[src/rtl/dac_fifo_arbiter.sv]
// Round-robin scheduler sharing one byte-wide playback FIFO read port among DAC slots.
// Grants fixed-length read bursts and routes returned bytes back to the owning slot.
module dac_fifo_arbiter #(
   parameter int unsigned NUM_SLOTS    = 4,
   parameter int unsigned SLOT_BITS    = 2,
   parameter int unsigned ADDR_WIDTH   = 11,
   parameter int unsigned BURST_LEN    = 4,
   parameter int unsigned READ_LATENCY = 2
) (
   input  logic                            clk,
   input  logic                            reset,
   input  logic                            enable,
   input  logic [NUM_SLOTS-1:0]            slot_req,
   output logic [NUM_SLOTS-1:0]            slot_grant,
   output logic [NUM_SLOTS-1:0]            slot_data_valid,
   output logic [7:0]                      slot_data,
   output logic [1:0]                      slot_byte_index,
   output logic                            fifo_read,
   output logic [SLOT_BITS-1:0]            fifo_slot,
   input  logic [7:0]                      fifo_data,
   input  logic [NUM_SLOTS*ADDR_WIDTH-1:0] fifo_addr_in,
   input  logic [NUM_SLOTS*ADDR_WIDTH-1:0] fifo_addr_out,
   output logic [NUM_SLOTS-1:0]            starved,
   input  logic                            starve_clear
);

   typedef enum logic [0:0] {StIdle, StBurst} state_e;

   state_e               state_q, state_d;
   logic [SLOT_BITS-1:0] cur_slot_q, cur_slot_d;
   logic [SLOT_BITS-1:0] last_grant_q, last_grant_d;
   logic [1:0]           cnt_q, cnt_d;
   logic [NUM_SLOTS-1:0] grant_q, grant_d;
   logic [NUM_SLOTS-1:0] starved_q, starved_d;
   logic [NUM_SLOTS-1:0] eligible, short_req;
   logic [SLOT_BITS-1:0] rr_idx, pick_slot;
   logic                 pick_found;

   // Modular subtract absorbs pointer wrap.
   for (genvar s = 0; s < NUM_SLOTS; s++) begin : g_occ
      logic [ADDR_WIDTH-1:0] occ;
      assign occ = fifo_addr_in[s*ADDR_WIDTH +: ADDR_WIDTH]
                 - fifo_addr_out[s*ADDR_WIDTH +: ADDR_WIDTH];
      assign eligible[s]  = slot_req[s] && (occ >= ADDR_WIDTH'(BURST_LEN));
      assign short_req[s] = slot_req[s] && (occ < ADDR_WIDTH'(BURST_LEN));
   end

   always_comb begin
      pick_found = 1'b0;
      pick_slot  = '0;
      rr_idx     = '0;
      for (int i = 0; i < NUM_SLOTS; i++) begin
         rr_idx = SLOT_BITS'((int'(last_grant_q) + 1 + i) % NUM_SLOTS);
         if (!pick_found && eligible[rr_idx]) begin
            pick_found = 1'b1;
            pick_slot  = rr_idx;
         end
      end
   end

   always_comb begin
      state_d      = state_q;
      cur_slot_d   = cur_slot_q;
      last_grant_d = last_grant_q;
      cnt_d        = cnt_q;
      grant_d      = '0;
      starved_d    = starved_q & ~{NUM_SLOTS{starve_clear}};
      case (state_q)
         StIdle: begin
            if (enable) begin
               starved_d = starved_d | short_req;
               if (pick_found) begin
                  state_d    = StBurst;
                  cur_slot_d = pick_slot;
                  cnt_d      = '0;
                  grant_d    = NUM_SLOTS'(1) << pick_slot;
               end
            end
         end
         StBurst: begin
            if (cnt_q == 2'(BURST_LEN - 1)) begin
               state_d      = StIdle;
               last_grant_d = cur_slot_q;
               cnt_d        = '0;
            end else begin
               cnt_d = cnt_q + 2'd1;
            end
         end
         default: state_d = StIdle;
      endcase
   end

   always_ff @(posedge clk) begin
      if (reset) begin
         state_q      <= StIdle;
         cur_slot_q   <= '0;
         last_grant_q <= SLOT_BITS'(NUM_SLOTS - 1);
         cnt_q        <= '0;
         grant_q      <= '0;
         starved_q    <= '0;
      end else begin
         state_q      <= state_d;
         cur_slot_q   <= cur_slot_d;
         last_grant_q <= last_grant_d;
         cnt_q        <= cnt_d;
         grant_q      <= grant_d;
         starved_q    <= starved_d;
      end
   end

   assign fifo_read  = (state_q == StBurst);
   assign fifo_slot  = cur_slot_q;
   assign slot_grant = grant_q;
   assign starved    = starved_q;

   // Tag pipeline matches the FIFO read latency so each byte finds its owner.
   logic [READ_LATENCY-1:0] tag_valid_q;
   logic [SLOT_BITS-1:0]    tag_slot_q [READ_LATENCY];
   logic [1:0]              tag_idx_q  [READ_LATENCY];

   always_ff @(posedge clk) begin
      if (reset) begin
         for (int i = 0; i < READ_LATENCY; i++) begin
            tag_valid_q[i] <= 1'b0;
            tag_slot_q[i]  <= '0;
            tag_idx_q[i]   <= '0;
         end
      end else begin
         tag_valid_q[0] <= fifo_read;
         tag_slot_q[0]  <= cur_slot_q;
         tag_idx_q[0]   <= cnt_q;
         for (int i = 1; i < READ_LATENCY; i++) begin
            tag_valid_q[i] <= tag_valid_q[i-1];
            tag_slot_q[i]  <= tag_slot_q[i-1];
            tag_idx_q[i]   <= tag_idx_q[i-1];
         end
      end
   end

   always_ff @(posedge clk) begin
      if (reset) begin
         slot_data_valid <= '0;
         slot_data       <= '0;
         slot_byte_index <= '0;
      end else if (tag_valid_q[READ_LATENCY-1]) begin
         slot_data_valid <= NUM_SLOTS'(1) << tag_slot_q[READ_LATENCY-1];
         slot_data       <= fifo_data;
         slot_byte_index <= tag_idx_q[READ_LATENCY-1];
      end else begin
         slot_data_valid <= '0;
      end
   end

endmodule

[config.mk]
export PLATFORM = asap7
export DESIGN_NAME = dac_fifo_arbiter
export DESIGN_NICKNAME = d
export VERILOG_FILES = /design/src/rtl/dac_fifo_arbiter.sv
export SDC_FILE = /design/constraint.sdc
export NUM_CORES = 1
export LEC_CHECK = 0
export BUFFER_PORTS_ARGS = -buffer_cell BUFx4_ASAP7_75t_R
export CAP_MARGIN = 20
export CORE_MARGIN = 1
export CORE_UTILIZATION = 60
export CORNER = BC
export CTS_CLUSTER_DIAMETER = 25
export CTS_CLUSTER_SIZE = 10
export DETAILED_ROUTE_END_ITERATION = 16
export PLACE_DENSITY = 0.89
export SLEW_MARGIN = 20
export SYNTH_ARGS = -nofsm -noshare
export SYNTH_HDL_FRONTEND = slang
export SYNTH_SLANG_ARGS = --single-unit
[constraint.sdc]
# times in ps, capacitances in fF
create_clock -name clk -period 809 [get_ports clk]
set_input_delay 80.9 -clock clk [delete_from_list [all_inputs] [get_ports clk]]
set_output_delay 80.9 -clock clk [all_outputs]
set_load 2 [all_outputs]
[Yosys cells after proc, flatten, opt, wreduce, memory -nomap -nowiden]
Memories as Yosys holds them, arrays and structs flattened. A register that Yosys moved wholly into a read port is not among the register bits.
Index checks and enable logic that the tools add are counted.
Cells by class
  bitwise gates (word level): 11
  shifts and indexed selects: 2
  add/sub/neg operators: 9
  reductions and logical operators: 19
  mux-type cells: 33
  eq/ne operators: 3
  order comparisons: 12
Operators by type and width (number)
  greater-or-equal comparator 11 x 3 -> 1 bit (second input constant): 4
  less-than comparator 11 x 3 -> 1 bit (second input constant): 4
  subtractor 11 bit: 4
  2-to-1 mux 2 bit: 11
  2-to-1 mux 1 bit: 14
  less-than comparator 2 x 3 -> 1 bit (second input constant): 4
  logical AND 1 bit: 11
  binary-select mux 1 bit (select 2 bit): 4
  2-to-1 mux 4 bit: 2
  left shift 1 x 2 -> 4 bit (first input constant): 2
  adder 2 x 1 -> 2 bit (second input constant): 3
  adder 2 bit (second input constant): 2
  AND 4 bit: 1
  inequality test 2 bit (second input constant): 2
  inverter 1 bit: 4
  inverter 4 bit: 1
  bitwise OR 1 bit: 4
  bitwise OR 4 bit: 1
  one-hot mux 2 bit (2 select lines): 1
  AND reduction 2 bit: 2
  OR reduction 4 bit: 1
  logical NOT 1 bit: 3
  AND reduction 3 bit: 1
  equality test 2 bit (second input constant): 1
  2 further kinds: 2
Word-level totals
  memories kept: 2
  logic and storage cells: 100
  input bits: 104
  output and inout port bits: 25
  bits in writable memories: 8
  register bits after elaboration: 29
Memory list
  tag_idx_q: depth 2, bits a word 2, read ports 2, clocked after Yosys merged registers in 1, write ports 2, RTL line 119  | logic [1:0] tag_idx_q [READ_LATENCY];
  tag_slot_q: depth 2, bits a word 2, read ports 2, clocked after Yosys merged registers in 0, write ports 2, RTL line 118  | logic [SLOT_BITS-1:0] tag_slot_q [READ_LATENCY];

[Longest topological paths before layout]
  depth after elaboration: 18
  mapped depth: 12
  depth with buffers taken out: 11

[Least setup slack after synthesis]
OpenSTA, ideal clock, no wires.
  path type: input port to flip-flop
  from: input port fifo_addr_in[3]
  to: register grant_q[2] (netlist: slot_grant[2])
  library setup time: 15.0 ps
  data arrival time: 354.6 ps
  slack: 439.4 ps
  stages: 12
  buffers on the path: 1
  data required time: 794.0 ps
  cells stage by stage: BUFx3 > XNOR2x2 > OA211x2 > OA31x2 > AOI21x1 > XNOR2x2 > OR5x1 > OR4x1 > NAND2x1 > AO221x1 > AND5x2 > AND2x2
On the way
  cells in the longest elaborated chain, start to end: 17
  elaborated cells between the ends (all ways): 28
  classes of those cells: add/sub: 1; order compare: 1; shift: 1; mux: 16; bitwise: 1; reduce/logical: 8
RTL lines
  from (decl): RTL line 21  | input logic [NUM_SLOTS*ADDR_WIDTH-1:0] fifo_addr_in,
  subtractor 11 bit *: RTL line 43  | - fifo_addr_out[s*ADDR_WIDTH +: ADDR_WIDTH];
  greater-or-equal comparator 11 x 3 -> 1 bit *: RTL line 44  | assign eligible[s] = slot_req[s] && (occ >= ADDR_WIDTH'(BURST_LEN));
  logical AND 1 bit *: RTL line 44
  binary-select mux 1 bit (select 2 bit): RTL line 54  | if (!pick_found && eligible[rr_idx]) begin
  2-to-1 mux 1 bit (implied by the code): RTL line 54
  2-to-1 mux 1 bit: RTL line 54
  logical NOT 1 bit: RTL line 54
  logical AND 1 bit: RTL line 54
  2-to-1 mux 1 bit: RTL line 54
  logical NOT 1 bit: RTL line 54
  logical AND 1 bit: RTL line 54
  2-to-1 mux 1 bit: RTL line 54
  logical NOT 1 bit: RTL line 54
  logical AND 1 bit: RTL line 54
  2-to-1 mux 1 bit: RTL line 54
  inverter 1 bit (no line)
  OR reduction 4 bit (no line)
  to (signal assigned): RTL line 106  | grant_q <= grant_d;
  to (decl): RTL line 33  | logic [NUM_SLOTS-1:0] grant_q, grant_d;
Every way passes the cells marked *; elsewhere a longest branch is shown, timed or not. The select of a mux whose other input is x is not followed.
A chain may end at the register's enable or synchronous reset.

[Worst setup path in the final report]
  from: input port fifo_addr_in[37]
  to: register grant_q[0] (netlist: slot_grant[0])
The elaborated chain is that of the path after synthesis.

==> metrics.md <==
| Metric | Value |
|---|---|
| Post-cts gate resize count | 0 |
| Post-Route Hold Slack | just over 30 ps |
| Initial Utilization | between 60% and 70% |
| Post-synthesis average cell area | 0.119 um^2 |
| Cell area power density | ~3100 nW/um^2 |
| Post-placement cell area | approximately 78 um^2 |
| First-pass GRT wire length | 2070 um |
| Cell family contributing the most delay on the critical path | compound AO/OA/AOI/OAI gates |
| Placed wire-length estimate | between 1000 and 1500 um |
| Type of the worst min-delay path | reg2reg |
| Proportion of synthesized chip area in sequential cells | approximately 18% |
| Combinational share of power | between 50% and 60% |
| Grt total ovfl | 0 |
| Share of total power in the clock network | 18.0% |
| Element type at the critical path end | flip-flop |
| Buffering stage count on the worst path with inverters included | 1 |
| Average via count per standard cell | between 6 and 7 |
| Post-Route Setup TNS | 0 ps |
| M4 routed wirelength | 124 um |
| Achievable Freq | roughly 2800 MHz |
| CTS H-tree lvls | 2 |
| Post-Route Utilization | 74.7% |
| Placed Cells incl. Taps | 727 |
| Final instance area | ~80 um^2 |
| Number of setup violations in the final report | 0 |
| Number of pins with negative max-slew slack in the final report | 0 |
| Top area cells in the synthesized netlist | DFFHQNx1_ASAP7_75t_R 18%, XNOR2x2_ASAP7_75t_R 9.5%, AO31x2_ASAP7_75t_R 6.5% |
| Number of buffers inserted by hold repair at cts | 0 |
| Clock latency of the later-clocked register in the worst-skew pair | between 30 and 40 ps |
| Per-cell routed wire length | around 1.7 um |
| Total leakage power | 52.4 nW |
| Weighted congestion at the end of routability-driven global placement | roughly 0.58 |
| CTS tree | built |
| Net load switching power | 0.0806 mW |
| Share of Yosys cell area claimed by the top area cell type | about 18% |
| Placement row count | 38 |
| Layout-stage area growth over the synthesis result | 22.8% |
| Area of the core | 106 um^2 |
| Post-synthesis instance area | 64.4 um^2 |
| Slowest Stage Delay on Critical Path | 32 ps |
| Number of buffers added for setup after CTS | 0 |
| I/O pin total | ~130 |
| Reported max-cap violation count | 0 |
| Minimum period implied by the final worst setup slack | approximately 350 ps |
| Final period util | around 44% |
| Worst-case headroom to the max-slew limit | between 50% and 60% |
| Routed M3 length | 632 um |
| Post-Route WL | roughly 1200 um |
| Clock Tree Buf Depth | 2 |
| TritonRoute pass-1 iters | 3 |
| Distinct cells, synth | 41 |
| Data arrival time at the worst-slack endpoint | 384 ps |
| Port buffer count | between 100 and 150 |
| Most common cell type on the critical path | OA211x2_ASAP7_75t_R |
| DRT antenna net count | 0 |
| Antenna diode count | 0 |
| Power Internal | between 0.15 and 0.2 mW |
| Seq cells post-synth | 39 |
| Transition time at the pin with the least slew margin | 130 ps |
| Share of synthesized registers carrying an async set or reset | 0% |
| Series of cell instances along the critical path | BUFx4 -> XNOR2x1 -> OA211x2 -> OA31x2 -> OA211x2 -> OR4x1 -> XOR2x2 -> OR5x1 -> AND2x2 -> AO32x1 -> AOI211x1 -> AND4x2 |
| Via total after detailed routing | 5014 |
| Proportion of layout cells with a drive suffix above 1 | between 50 and 60% |
| Vias in the first global route | between 5000 and 6000 |
| Share of total power in sequential cells | about a third |
| Master of the slowest instance on the critical path | OR4x1_ASAP7_75t_R |
| CP Max Fanout | 6 |
| Post-layout instance count excluding filler cells | roughly 740 |
| Cells after synthesis | around 540 |
| Outcome | completed |
| Clock-pin transition on the worst setup and hold timing paths | 28 ps |
| Vert. Die Dim | 12.4 um |
| Clock Sinks | 39 |
| Ys flop type | DFFHQNx1_ASAP7_75t_R |
| Clk_skew | 3.06 ps |
| Remaining routing DRC violations | 0 |
| Iter 0 DRT Violations | slightly above 80 |
| Count of yosys warnings during synthesis | 1 |
| Clk Tree Root Cell | BUFx2_ASAP7_75t_R |
| Sort of element at the start of the critical path | input pin |
| Switching power as a share of total power | between 30 and 40% |
| Maximum number of pins on one net before global-route repair | 23 |
| Most common cell after layout, fill and taps aside | BUFx4_ASAP7_75t_R |
| Die extent in x | roughly 12 um |
| Global-route usage over all layers | around a tenth |
| Data required time of the critical path | 840 ps |
| Filler Cell Count | around 530 |
| RSZ-0062 raised after global routing | false |
| Leading area contributor after synthesis | DFFHQNx1_ASAP7_75t_R |
| Most used cells in the layout excluding fill and tap cells | 128 x BUFx4_ASAP7_75t_R, 95 x INVx1_ASAP7_75t_R, 39 x DFFHQNx1_ASAP7_75t_R |
| Clock buffers created by TritonCTS | 5 |
| Max rail drop VDD | between 0.002 and 0.0025 V |
| Routed length on M2 | a little over 400 um |
| Die area | 153 um^2 |
| Layout Nets | ~760 |
| Post-synth net total | 643 |
| Hold Vio Cnt, Final | 0 |
| Worst setup path class | in2reg |
power groups by stage:
stage / Combinational (mW) / Sequential [mW] / Clock, mW
6_report: 0.125 / 0.0783 / 0.0446
5_1_grt: 0.130 / 0.0785 / 0.0471
4_1_cts: 0.125 / 0.0783 / 0.0449
3_5_place_dp: 0.125 / 0.0812 / 0
3_3_place_gp: 0.123 / 0.0811 / 0
2_1_floorplan: 0.0956 / 0.0803 / 0
synth_stat cells, drive strengths merged, types with 8 or more instances:
cell,n
INV,95
OAI21,8
AND2,35
XOR2,17
OR4,10
XNOR2,45
DFFHQN,39
AO221,8
OA211,24
NOR2,24
AO31,18
NAND2,29
OA21,21
OR3,8
MAJ,18
BUF,16
OA31,9
AND3,16
AO21,38
AND4,8
OR2,13
layer usage:
layer  GRT usage (%)  vias up
M4              3.60       77
M3              22.7      244
M6                 0        2
M2              19.0     2598
M5              2.27        2
M1                 -     2091
M7                 0        -
final timing paths:
path	endpoint	depth (start not counted)	slack (ps)	start
hold / removal	tag_valid_q[1]	1	31	tag_valid_q[0]
setup / recovery	slot_grant[0]	12	455	fifo_addr_in[37]
setup reg to reg	slot_data[2]	2	662	tag_valid_q[1]
hold reg to reg	tag_valid_q[1]	1	31	tag_valid_q[0]
per-stage QoR:
stage          worst slack (ps)  total power, mW
6_report                    455            0.248
5_1_grt                     452            0.256
4_1_cts                     458            0.249
3_5_place_dp                412            0.206
3_3_place_gp                420            0.204
2_1_floorplan               439            0.176
kinds of logic (layout without fill, tap and decap cells):
family	count (synthesis)	count (layout)	share of synthesized area, %
simple gates	159	159	23.4
compound gates	150	150	31.1
flops	39	39	17.7
xor+xnor	62	62	15.6
buf+inv	111	231	8.54
fa+ha+maj	18	18	3.67
registers in the layout (all words and copies together) (netlist names):
register,cells
slot_data_valid,4
slot_data,8
cnt_q,2
last_grant_q,2
slot_byte_index,2
tag_valid_q,2
tag_idx_q,4
slot_grant,4
fifo_slot,2
tag_slot_q,4
fifo_read,1
starved,4
cell type report:
cell class,instances,area [um^2],area share [%]
clock buffer,6,0.598,0.756
sequential,39,11.4,14.4
multi-input combinational,389,47.5,60.1
timing repair buffer,128,13.1,16.5
clock inverter,2,0.175,0.221
inverter,95,4.16,5.25
tap,76,2.22,2.80
Note: power is estimated with default switching activity, not from simulation.
